<file path="src/rtl/mem_port_arbiter_pkg.sv">
// Shared constants and types for the image-memory port arbiter.
package mem_arb_pkg;

  localparam int ADDR_W    = 16;
  localparam int DATA_W    = 64;
  localparam int MEM_DEPTH = 49152;
  localparam int BURST_MAX = 8;
  localparam int IDX_W     = 3;  // enough for up to 8 requesters

  typedef enum logic {
    IDLE,
    LOCKED
  } arb_state_t;

  typedef struct packed {
    logic             valid;
    logic             is_err;
    logic [IDX_W-1:0] idx;
  } resp_tag_t;

  function automatic logic addr_in_range(input logic [31:0] a, input int depth);
    return a < 32'(depth);
  endfunction

endpackage

</file>
<file path="src/rtl/mem_port_arbiter_if.sv">
// Requester-side bundle: packed per-lane request fields plus grant/response strobes.
interface mem_port_arbiter_if #(
  parameter int NREQ   = 4,
  parameter int ADDR_W = 16,
  parameter int DATA_W = 64
);

  logic [NREQ-1:0]        req;
  logic [NREQ-1:0]        lock;
  logic [NREQ-1:0]        we;
  logic [NREQ*ADDR_W-1:0] addr;
  logic [NREQ*DATA_W-1:0] wdata;
  logic [NREQ-1:0]        gnt;
  logic [NREQ-1:0]        rvalid;
  logic [NREQ-1:0]        err;
  logic [DATA_W-1:0]      rdata;

  modport master (
    output req, lock, we, addr, wdata,
    input  gnt, rvalid, err, rdata
  );

  modport slave (
    input  req, lock, we, addr, wdata,
    output gnt, rvalid, err, rdata
  );

endinterface

</file>
<file path="src/rtl/mem_port_arbiter_picker.sv">
// Combinational round-robin pick: first set request at or after ptr, wrapping.
module rr_priority_picker #(
  parameter int NREQ  = 4,
  parameter int PTR_W = 2
) (
  input  logic [NREQ-1:0]  req,
  input  logic [PTR_W-1:0] ptr,
  output logic [NREQ-1:0]  pick,
  output logic             any
);

  always_comb begin
    int j;
    logic found;
    pick  = '0;
    found = 1'b0;
    j     = 0;
    for (int k = 0; k < NREQ; k++) begin
      j = int'(ptr) + k;
      if (j >= NREQ) j = j - NREQ;
      if (!found && req[j]) begin
        pick[j] = 1'b1;
        found   = 1'b1;
      end
    end
    any = found;
  end

endmodule

</file>
<file path="src/rtl/mem_port_arbiter.sv">
// Round-robin arbiter with short locked bursts sharing one image-memory port;
// read data returns one cycle after grant, out-of-range accesses raise err instead.
module mem_port_arbiter #(
  parameter int NREQ      = 4,
  parameter int ADDR_W    = mem_arb_pkg::ADDR_W,
  parameter int DATA_W    = mem_arb_pkg::DATA_W,
  parameter int MEM_DEPTH = mem_arb_pkg::MEM_DEPTH,
  parameter int BURST_MAX = mem_arb_pkg::BURST_MAX
) (
  input  logic                clk,
  input  logic                rst,
  mem_port_arbiter_if.slave   bus,
  output logic [ADDR_W-1:0]   mem_address,
  output logic [DATA_W-1:0]   mem_inputData,
  output logic                mem_writeEnable,
  input  logic [DATA_W-1:0]   mem_out
);
  import mem_arb_pkg::*;

  localparam int PTR_W = $clog2(NREQ);
  localparam int BC_W  = $clog2(BURST_MAX + 1);

  arb_state_t        state_reg, state_next;
  logic [PTR_W-1:0]  owner_reg, owner_next;
  logic [PTR_W-1:0]  rr_ptr_reg, rr_ptr_next;
  logic [BC_W-1:0]   bc_reg, bc_next;
  resp_tag_t         tag_reg, tag_next;

  logic [ADDR_W-1:0] addr_arr  [NREQ];
  logic [DATA_W-1:0] wdata_arr [NREQ];
  logic [NREQ-1:0]   pick_vec, gnt_vec, rvalid_vec, err_vec;
  logic              pick_any, owner_hold, grant_any, sel_in_range, burst_cont;
  logic [PTR_W-1:0]  pick_idx, gnt_idx;
  logic [BC_W-1:0]   cur_bc;
  logic [ADDR_W-1:0] sel_addr;
  logic [DATA_W-1:0] sel_wdata;

  genvar gi;
  generate
    for (gi = 0; gi < NREQ; gi++) begin : g_lane
      assign addr_arr[gi]   = bus.addr[gi*ADDR_W +: ADDR_W];
      assign wdata_arr[gi]  = bus.wdata[gi*DATA_W +: DATA_W];
      assign rvalid_vec[gi] = tag_reg.valid && !tag_reg.is_err && (tag_reg.idx == IDX_W'(gi));
      assign err_vec[gi]    = tag_reg.valid &&  tag_reg.is_err && (tag_reg.idx == IDX_W'(gi));
    end
  endgenerate

  rr_priority_picker #(
    .NREQ  (NREQ),
    .PTR_W (PTR_W)
  ) u_picker (
    .req  (bus.req),
    .ptr  (rr_ptr_reg),
    .pick (pick_vec),
    .any  (pick_any)
  );

  always_comb begin
    pick_idx = '0;
    for (int k = 0; k < NREQ; k++) begin
      if (pick_vec[k]) pick_idx = PTR_W'(k);
    end
  end

  // A locked owner that still requests wins outright; otherwise fall back to the picker.
  assign owner_hold = (state_reg == LOCKED) && bus.req[owner_reg];

  always_comb begin
    gnt_vec = '0;
    gnt_idx = pick_idx;
    cur_bc  = '0;
    if (owner_hold) begin
      gnt_vec[owner_reg] = 1'b1;
      gnt_idx            = owner_reg;
      cur_bc             = bc_reg;
    end else if (pick_any) begin
      gnt_vec = pick_vec;
    end
    if (rst) gnt_vec = '0;
  end

  assign grant_any    = |gnt_vec;
  assign sel_addr     = addr_arr[gnt_idx];
  assign sel_wdata    = wdata_arr[gnt_idx];
  assign sel_in_range = addr_in_range(32'(sel_addr), MEM_DEPTH);
  assign burst_cont   = bus.lock[gnt_idx] && ((32'(cur_bc) + 1) < BURST_MAX);

  assign mem_address     = grant_any ? sel_addr : '0;
  assign mem_inputData   = grant_any ? sel_wdata : '0;
  assign mem_writeEnable = grant_any && bus.we[gnt_idx] && sel_in_range;

  always_comb begin
    state_next  = IDLE;
    owner_next  = owner_reg;
    bc_next     = '0;
    rr_ptr_next = rr_ptr_reg;
    tag_next    = '0;
    if (grant_any) begin
      if (burst_cont) begin
        state_next = LOCKED;
        owner_next = gnt_idx;
        bc_next    = cur_bc + BC_W'(1);
      end else if (gnt_idx == PTR_W'(NREQ - 1)) begin
        rr_ptr_next = '0;
      end else begin
        rr_ptr_next = gnt_idx + PTR_W'(1);
      end
      // Writes that land in range need no response; everything else gets a tag.
      tag_next.valid  = !bus.we[gnt_idx] || !sel_in_range;
      tag_next.is_err = !sel_in_range;
      tag_next.idx    = IDX_W'(gnt_idx);
    end
  end

  always_ff @(posedge clk or posedge rst) begin
    if (rst) begin
      state_reg  <= IDLE;
      owner_reg  <= '0;
      rr_ptr_reg <= '0;
      bc_reg     <= '0;
      tag_reg    <= '0;
    end else begin
      state_reg  <= state_next;
      owner_reg  <= owner_next;
      rr_ptr_reg <= rr_ptr_next;
      bc_reg     <= bc_next;
      tag_reg    <= tag_next;
    end
  end

  assign bus.gnt    = gnt_vec;
  assign bus.rvalid = rvalid_vec;
  assign bus.err    = err_vec;
  assign bus.rdata  = (tag_reg.valid && !tag_reg.is_err) ? mem_out : '0;

endmodule

</file>
<file path="src/flat_wrapper.sv">
// flat-port wrapper written by rule: the top's interface ports become plain ports
module mem_port_arbiter_flat import mem_arb_pkg::*;
#(
  parameter int NREQ      = 4,
  parameter int ADDR_W    = mem_arb_pkg::ADDR_W,
  parameter int DATA_W    = mem_arb_pkg::DATA_W,
  parameter int MEM_DEPTH = mem_arb_pkg::MEM_DEPTH,
  parameter int BURST_MAX = mem_arb_pkg::BURST_MAX
)
  (clk, rst, mem_address, mem_inputData, mem_writeEnable, mem_out, bus_req, bus_lock, bus_we, bus_addr, bus_wdata, bus_gnt, bus_rvalid, bus_err, bus_rdata);
  mem_port_arbiter_if #(.NREQ(NREQ), .ADDR_W(ADDR_W), .DATA_W(DATA_W)) bus_i ();
  input  logic clk;
  input  logic rst;
  output logic [ADDR_W-1:0] mem_address;
  output logic [DATA_W-1:0] mem_inputData;
  output logic mem_writeEnable;
  input  logic [DATA_W-1:0] mem_out;
  input wire logic [$bits(bus_i.req)-1:0] bus_req;
  input wire logic [$bits(bus_i.lock)-1:0] bus_lock;
  input wire logic [$bits(bus_i.we)-1:0] bus_we;
  input wire logic [$bits(bus_i.addr)-1:0] bus_addr;
  input wire logic [$bits(bus_i.wdata)-1:0] bus_wdata;
  output wire logic [$bits(bus_i.gnt)-1:0] bus_gnt;
  output wire logic [$bits(bus_i.rvalid)-1:0] bus_rvalid;
  output wire logic [$bits(bus_i.err)-1:0] bus_err;
  output wire logic [$bits(bus_i.rdata)-1:0] bus_rdata;
  assign bus_i.req = bus_req;
  assign bus_i.lock = bus_lock;
  assign bus_i.we = bus_we;
  assign bus_i.addr = bus_addr;
  assign bus_i.wdata = bus_wdata;
  assign bus_gnt = bus_i.gnt;
  assign bus_rvalid = bus_i.rvalid;
  assign bus_err = bus_i.err;
  assign bus_rdata = bus_i.rdata;
  mem_port_arbiter #(.NREQ(NREQ), .ADDR_W(ADDR_W), .DATA_W(DATA_W), .MEM_DEPTH(MEM_DEPTH), .BURST_MAX(BURST_MAX)) u_core (.clk(clk), .rst(rst), .bus(bus_i), .mem_address(mem_address), .mem_inputData(mem_inputData), .mem_writeEnable(mem_writeEnable), .mem_out(mem_out));
endmodule
</file>
<file path="config.mk">
export PLATFORM = ihp-sg13g2
export DESIGN_NAME = mem_port_arbiter_flat
export DESIGN_NICKNAME = d
export VERILOG_FILES = /design/src/rtl/mem_port_arbiter_pkg.sv /design/src/rtl/mem_port_arbiter_if.sv /design/src/rtl/mem_port_arbiter_picker.sv /design/src/rtl/mem_port_arbiter.sv /design/src/flat_wrapper.sv
export SDC_FILE = /design/constraint.sdc
export NUM_CORES = 1
export LEC_CHECK = 0
export BUFFER_PORTS_ARGS = -buffer_cell sg13g2_buf_4
export CAP_MARGIN = 20
export CORE_MARGIN = 30
export CORE_UTILIZATION = 25
export CTS_BUF_LIST = sg13g2_buf_8 sg13g2_buf_16
export DETAILED_ROUTE_END_ITERATION = 10
export HOLD_SLACK_MARGIN = 0.03
export PLACE_DENSITY = 0.59
export RECOVER_POWER = 100
export SYNTH_ARGS = -nofsm -noshare
export SYNTH_HDL_FRONTEND = slang
export SYNTH_SLANG_ARGS = --single-unit
</file>
<file path="constraint.sdc">
create_clock -name clk -period 5.85 [get_ports clk]
set_input_delay 1.755 -clock clk [delete_from_list [all_inputs] [get_ports clk]]
set_output_delay 1.755 -clock clk [all_outputs]
set_load 0.01 [all_outputs]
</file>
==> results of run 1 <==
## layout make-up
cell class / count / area [sq um]
sequential: 12 / 588
clock buffer: 3 / 70.8
timing repair buffer: 665 / 8190
inverter: 13 / 70.8
fill: 2197 / 17600
multi-input combinational: 673 / 6800
## metrics by stage
step | hold slack [ps] | power [uW]
2_1_floorplan | 267 | 1490
3_3_place_gp | 282 | 2280
3_5_place_dp | 283 | 2280
4_1_cts | 292 | 2340
5_1_grt | 297 | 2360
6_report | 286 | 2180
## power groups by stage
stage	registers, uW	logic (uW)	clock network [uW]
3_3_place_gp	177	2100	0
4_1_cts	176	2110	57.0
6_report	176	1940	57.0
3_5_place_dp	177	2100	0
5_1_grt	178	2120	59.6
2_1_floorplan	164	1320	0
## per-layer routing
| metal | vias up | part of all wire | track usage |
|---|---|---|---|
| Metal5 | - | 0.0010 | 0.000469 |
| Metal4 | 2 | 0.018 | 0.000957 |
| Metal3 | 99 | 0.53 | 0.208 |
| Metal2 | 3318 | 0.45 | 0.231 |
| Metal1 | 3776 | - | - |
## synth_stat cells (2+ instances only)
library cell	n
sg13g2_and2_1	150
sg13g2_nor2_1	95
sg13g2_o21ai_1	90
sg13g2_nand2b_1	86
sg13g2_nor3_1	85
sg13g2_mux2_1	82
sg13g2_buf_1	36
sg13g2_buf_8	19
sg13g2_buf_2	18
sg13g2_inv_1	13
sg13g2_nand2_1	13
sg13g2_dfrbpq_1	12
sg13g2_nor2b_1	11
sg13g2_a21oi_1	9
sg13g2_nand3_1	9
sg13g2_a221oi_1	7
sg13g2_a22oi_1	7
sg13g2_a21o_1	6
sg13g2_buf_4	5
sg13g2_or2_1	4
sg13g2_and3_1	3
sg13g2_nand3b_1	3
sg13g2_a21oi_2	2
sg13g2_and4_1	2
sg13g2_buf_16	2
sg13g2_nor4_1	2
sg13g2_xnor2_1	2
## worst max-delay path, stage by stage
cell and delay (ps):
sg13g2_buf_1 80, sg13g2_buf_1 130, sg13g2_a21o_1 140, sg13g2_a221oi_1 340, sg13g2_a221oi_1 180, sg13g2_nor2_1 180
sg13g2_buf_8 130, sg13g2_buf_2 120, sg13g2_buf_1 240, sg13g2_mux2_1 220, sg13g2_nor2_1 60, sg13g2_nor3_1 40
sg13g2_dlygate4sd1_1 190
## worst min-delay path by stage
stage | slack (ps) | start | cells after the start | endpoint
floorplan | 270 | u_core.bc_reg[2]$_DFF_PP0_ | 2 | u_core.bc_reg[2]$_DFF_PP0_
global placement | 280 | u_core.bc_reg[2]$_DFF_PP0_ | 2 | u_core.bc_reg[2]$_DFF_PP0_
detailed placement | 280 | u_core.bc_reg[2]$_DFF_PP0_ | 2 | u_core.bc_reg[2]$_DFF_PP0_
CTS | 290 | u_core.bc_reg[2]$_DFF_PP0_ | 2 | u_core.bc_reg[2]$_DFF_PP0_
global route | 300 | u_core.bc_reg[2]$_DFF_PP0_ | 2 | u_core.bc_reg[2]$_DFF_PP0_
finish | 290 | u_core.bc_reg[2]$_DFF_PP0_ | 2 | u_core.bc_reg[2]$_DFF_PP0_
## cells by family after synthesis
| group | count (synthesis) | share of synthesized area |
|---|---|---|
| xor gates and xnor gates | 2 | 0.00341 |
| AOI/OAI and AO/OA | 121 | 0.139 |
| muxes | 83 | 0.177 |
| and+or+nand+nor | 467 | 0.481 |
| buffers and inverters | 93 | 0.130 |
| DFF | 12 | 0.0691 |
==> results.yml, run 1 <==
critical_path:
  worst_ep_required_time_ps: 4090
  worst_r2r_path_depth: 9
  cp-end-kind: "output pin"
  worst_r2r_endpoint: "u_core.tag_reg[3]$_DFF_PP0_"
  timing.rr.start: "u_core.owner_reg[1]$_DFFE_PP0P_"
  timing.critical_path.from_type: "primary input"
  critPathLaunch: "bus_req[2]"
  timing_worst_setup_path_type: "primary input to output pin"
  endpoint: "mem_inputData[20]"
  timing.reg2reg.setup_slack_ps: 3840
  worst-path-max-fanout: 8
  worst_ep_arrival_time_ps: 3800
clock_tree:
  number_of_buffers_inserted_during_clock_tree_synthesis: 3
  clk_transition_reported_paths_ps: 20
  cts_tree: "built"
  post-cts-setup-buffers: 0
  clk-insertion-delay-late_ps: 130
  ctsLongestPathBuffers: 2
  cts_hold_repair.buffers: 0
  cts_htree_levels: 1
  cts.sink_count: 12
  post_cts_resize_count: 0
  root_buffer_cell: "sg13g2_buf_8"
layout:
  n_antenna_cell: 0
  flow.area_growth_from_synthesis_pct: 84.8
  leading_cell_types_in_the_layout_fill_and_taps_excluded: "sg13g2_buf_4 (412), sg13g2_buf_1 (200), sg13g2_and2_1 (150)"
  largest_register_ff_count: 4
  drive_above_1_share: 0.310
  fin_nets: 1766
  final_cell_count_no_fill: 1366
  layout_commonest_cell: "sg13g2_buf_4"
  final_design_area_no_fill_sq_mm: 0.0157
  postLayoutCoreUtil: 0.471
placement:
  weighted_congestion_at_the_end_of_routability_driven_global_placement: 0.692
  port_buffers: 554
  post-place-cells: 1363
  post-place-ws_ps: 391
  hpwl_microns: 49000
  placed_cell_area_sq_mm: 0.0164
routing:
  route.antenna.remaining_nets: 0
  via_count: 7195
  wirelength_metal2_microns: 23900
  drt_iter0_markers: 458
  post-route-drc-count: 0
  metal4_wirelength_microns: 925
  drt-total-wl_microns: 52800
  route.detailed.wl_per_inst_microns: 38.7
  dr_wl_metal3_microns: 28000
  route.detailed.vias_per_inst: 5.27
  firstDrtPassIters: 5
global_route:
  grt_first_pass_wirelength_microns: 68500
  total_routing_resource_utilization_after_global_routing: 0.110
  number_of_antenna_violations_at_the_first_check_in_global_routing: 0
  grt_max_degree: 9
  grt_overflow: 0
  grt_pass1_vias: 7709
yosys:
  netlist.area_leader.share: 0.175
  synth.yosys.seq_area_share: 0.0691
  synth_fp_nets: 1176
  ys.warnings.count: 1
  mappedNetlistArea_sq_mm: 0.00851
  postSynth.topFlopCell: "sg13g2_dfrbpq_1"
  syn-instance-count: 778
  yosysUniqueCellTypes: 32
  synth_area_leader_cell: "sg13g2_mux2_1"
  ys_ff_latch: 12
  synth_area_leaders: "sg13g2_mux2_1 (17%), sg13g2_and2_1 (16%), sg13g2_o21ai_1 (9.6%)"
  syn_area_per_cell_sq_um: 10.9
die:
  die_w_microns: 244
  n_tap_cell: 0
  effective_utilization_at_floorplan: 0.255
  floorplan.io_pins: 555
  floorplan.rows: 48
  die_height_microns: 244
  fp.dieArea_sq_mm: 0.0598
  core_area_sq_mm: 0.0334
sta:
  rsz0062_at_grt: "false"
  final-hold-violation-count: 0
  timing.fmax_ghz: 0.180
  max_slew.worst_pin.slew_ps: 439
  finalMaxSlewViolations: 0
  number_of_max_fanout_violations_in_the_final_report: 0
  final.setup.tns_ps: 0
  maxSlewHeadroom: 0.825
  min_period_ps: 5550
  layout_worst_path_cycle_share: 0.950
  setup_slack_ps: 295
  fin_skew_ps: 1.81
  setup_viol: 0
pwr:
  pwr-share-clk: 0.026
  max-vdd-ir-drop_mv: 1.55
  power.share.combinational: 0.893
  sequentialPowerShare: 0.081
  power.density_mw_per_mm2: 138
  total_leakage_power_uw: 1.21
  cellInternalPower_uw: 1130
  power.switching_fraction: 0.482
  total_net_switching_power_uw: 1050
worst_hold_path:
  min_path_type: "register to register"
flow_run:
  max-cap-violations: 0
run_status:
  status: "complete, no violations"
Note: power is estimated with default switching activity, not from simulation.
==> run 2, diff against run 1 <==
- CORE_ASPECT_RATIO: default -> 1.2
==> results.yml, run 2 (synthesis gave the netlist of run 1 again) <==
die:
  effective_utilization_at_floorplan: 0.253
  fp.dieArea_sq_mm: 0.0599
  core_area_sq_mm: 0.0337
  floorplan.io_pins: 555
  die_w_microns: 228
  floorplan.rows: 53
  n_tap_cell: 0
  die_height_microns: 262
routing:
  drt_iter0_markers: 285
  route.detailed.wl_per_inst_microns: 37.4
  route.antenna.remaining_nets: 0
  via_count: 7186
  drt-total-wl_microns: 51200
  post-route-drc-count: 0
  route.detailed.vias_per_inst: 5.26
  firstDrtPassIters: 4
sta:
  layout_worst_path_cycle_share: 0.944
  number_of_max_fanout_violations_in_the_final_report: 0
  finalMaxSlewViolations: 0
  whs_ps: 291
  max_slew.worst_pin.slew_ps: 397
  final.setup.tns_ps: 0
  fin_skew_ps: 4.67
  maxSlewHeadroom: 0.842
  min_period_ps: 5520
  timing.fmax_ghz: 0.181
  rsz0062_at_grt: "false"
  setup_viol: 0
  final-hold-violation-count: 0
critical_path:
  crit_path_max_incr_delay_ps: 270
  critical_path.cell_chain: "buf_4 > buf_1 > nor2b_1 > o21ai_1 > a221oi_1 > nor2_1 > buf_1 > buf_1 > buf_1 > mux2_1 > nor2_1 > nor3_1 > dlygate4sd1_1"
  worst_ep_arrival_time_ps: 3770
  timing.critical_path.from_type: "primary input"
  critical-path-top-cell-by-count: "sg13g2_buf_1"
  path_delay_family: "buffers and inverters"
  crit_buf_inv: 6
  worst-path-max-fanout: 8
  worst_ep_required_time_ps: 4090
  timing_worst_setup_path_type: "primary input to output pin"
  cpMaxStageDelayCell: "sg13g2_buf_1"
  cp-end-kind: "output pin"
layout:
  layout_commonest_cell: "sg13g2_buf_4"
  fin_nets: 1767
  n_antenna_cell: 0
  final_cell_count_no_fill: 1367
  largest_register_ff_count: 4
  drive_above_1_share: 0.330
  leading_cell_types_in_the_layout_fill_and_taps_excluded: "sg13g2_buf_4 (436), sg13g2_buf_1 (199), sg13g2_and2_1 (150)"
  final_design_area_no_fill_sq_mm: 0.0157
  flow.area_growth_from_synthesis_pct: 85.0
clock_tree:
  cts_tree: "built"
  post_cts_resize_count: 0
  cts.sink_count: 12
  cts_hold_repair.buffers: 0
  cts_htree_levels: 1
  number_of_buffers_inserted_during_clock_tree_synthesis: 3
  ctsLongestPathBuffers: 2
  post-cts-setup-buffers: 0
  clk-insertion-delay-late_ps: 130
  clk_transition_reported_paths_ps: 30
  root_buffer_cell: "sg13g2_buf_8"
pwr:
  max-vdd-ir-drop_mv: 4.78
  total_leakage_power_uw: 1.23
  power.density_mw_per_mm2: 140
global_route:
  grt_max_degree: 9
  number_of_antenna_violations_at_the_first_check_in_global_routing: 0
  grt_pass1_vias: 7631
  grt_first_pass_wirelength_microns: 67900
  grt_overflow: 0
  total_routing_resource_utilization_after_global_routing: 0.108
run_status:
  status: "complete, no violations"
placement:
  hpwl_microns: 47200
  placed_cell_area_sq_mm: 0.0165
  post-place-cells: 1364
  weighted_congestion_at_the_end_of_routability_driven_global_placement: 0.666
  port_buffers: 554
worst_hold_path:
  min_path_type: "register to register"
flow_run:
  max-cap-violations: 0
## run 2: changes by cell type in the layout (fill, tap and decap cells not counted), sizes merged
cell,delta
buf,+26
dlygate4sd1,-9
dlygate4sd2,-16
## run 2: power breakdown
| group | switching [uW] | internal [uW] |
|---|---|---|
| Combinational | 1010 | 948 |
| Clock | 21.4 | 37.8 |
| Sequential | 25.5 | 153 |
| Total | 1060 | 1140 |
## run 2: cell type report
type                    instances  area, sq um
repair buffers                666         8210
inverters                      13         70.8
fillers                      2257        17900
multi-input cells             673         6800
flip-flops and latches         12          588
clock buffers                   3         70.8
## run 2: per-stage QoR
step / total power, uW / util / worst slack (ps)
after floorplan: 1490 / - / 1170
after CTS: 2380 / 0.491 / 446
after global placement: 2320 / 0.489 / 495
final: 2200 / 0.468 / 327
after detailed placement: 2310 / 0.489 / 450
after global routing: 2380 / 0.468 / 125
## run 2: final timing paths
check	endpoint	start	depth (start not counted)	slack, ps
setup / recovery	mem_address[3]	bus_req[0]	13	330
hold / removal	u_core.bc_reg[2]$_DFF_PP0_	u_core.bc_reg[2]$_DFF_PP0_	2	290
setup reg to reg	u_core.rr_ptr_reg[0]$_DFFE_PP0P_	u_core.owner_reg[1]$_DFFE_PP0P_	8	3770
hold reg to reg	u_core.bc_reg[2]$_DFF_PP0_	u_core.bc_reg[2]$_DFF_PP0_	2	290
max in group asynchronous	u_core.bc_reg[0]$_DFF_PP0_	rst	3	3420
min in group asynchronous	u_core.tag_reg[1]$_DFF_PP0_	rst	2	2120
## run 2: routing by layer
metal	wire, microns	up-vias	global-route usage
Metal5	28	-	0
Metal3	26900	96	0.200
Metal1	-	3779	-
Metal4	734	6	0
Metal2	23600	3305	0.234
## run 2: worst min-delay path, stage by stage (launching register included)
cell and delay [ps]:
sg13g2_dfrbpq_1 180, sg13g2_a21oi_1 50, sg13g2_nor4_1 40
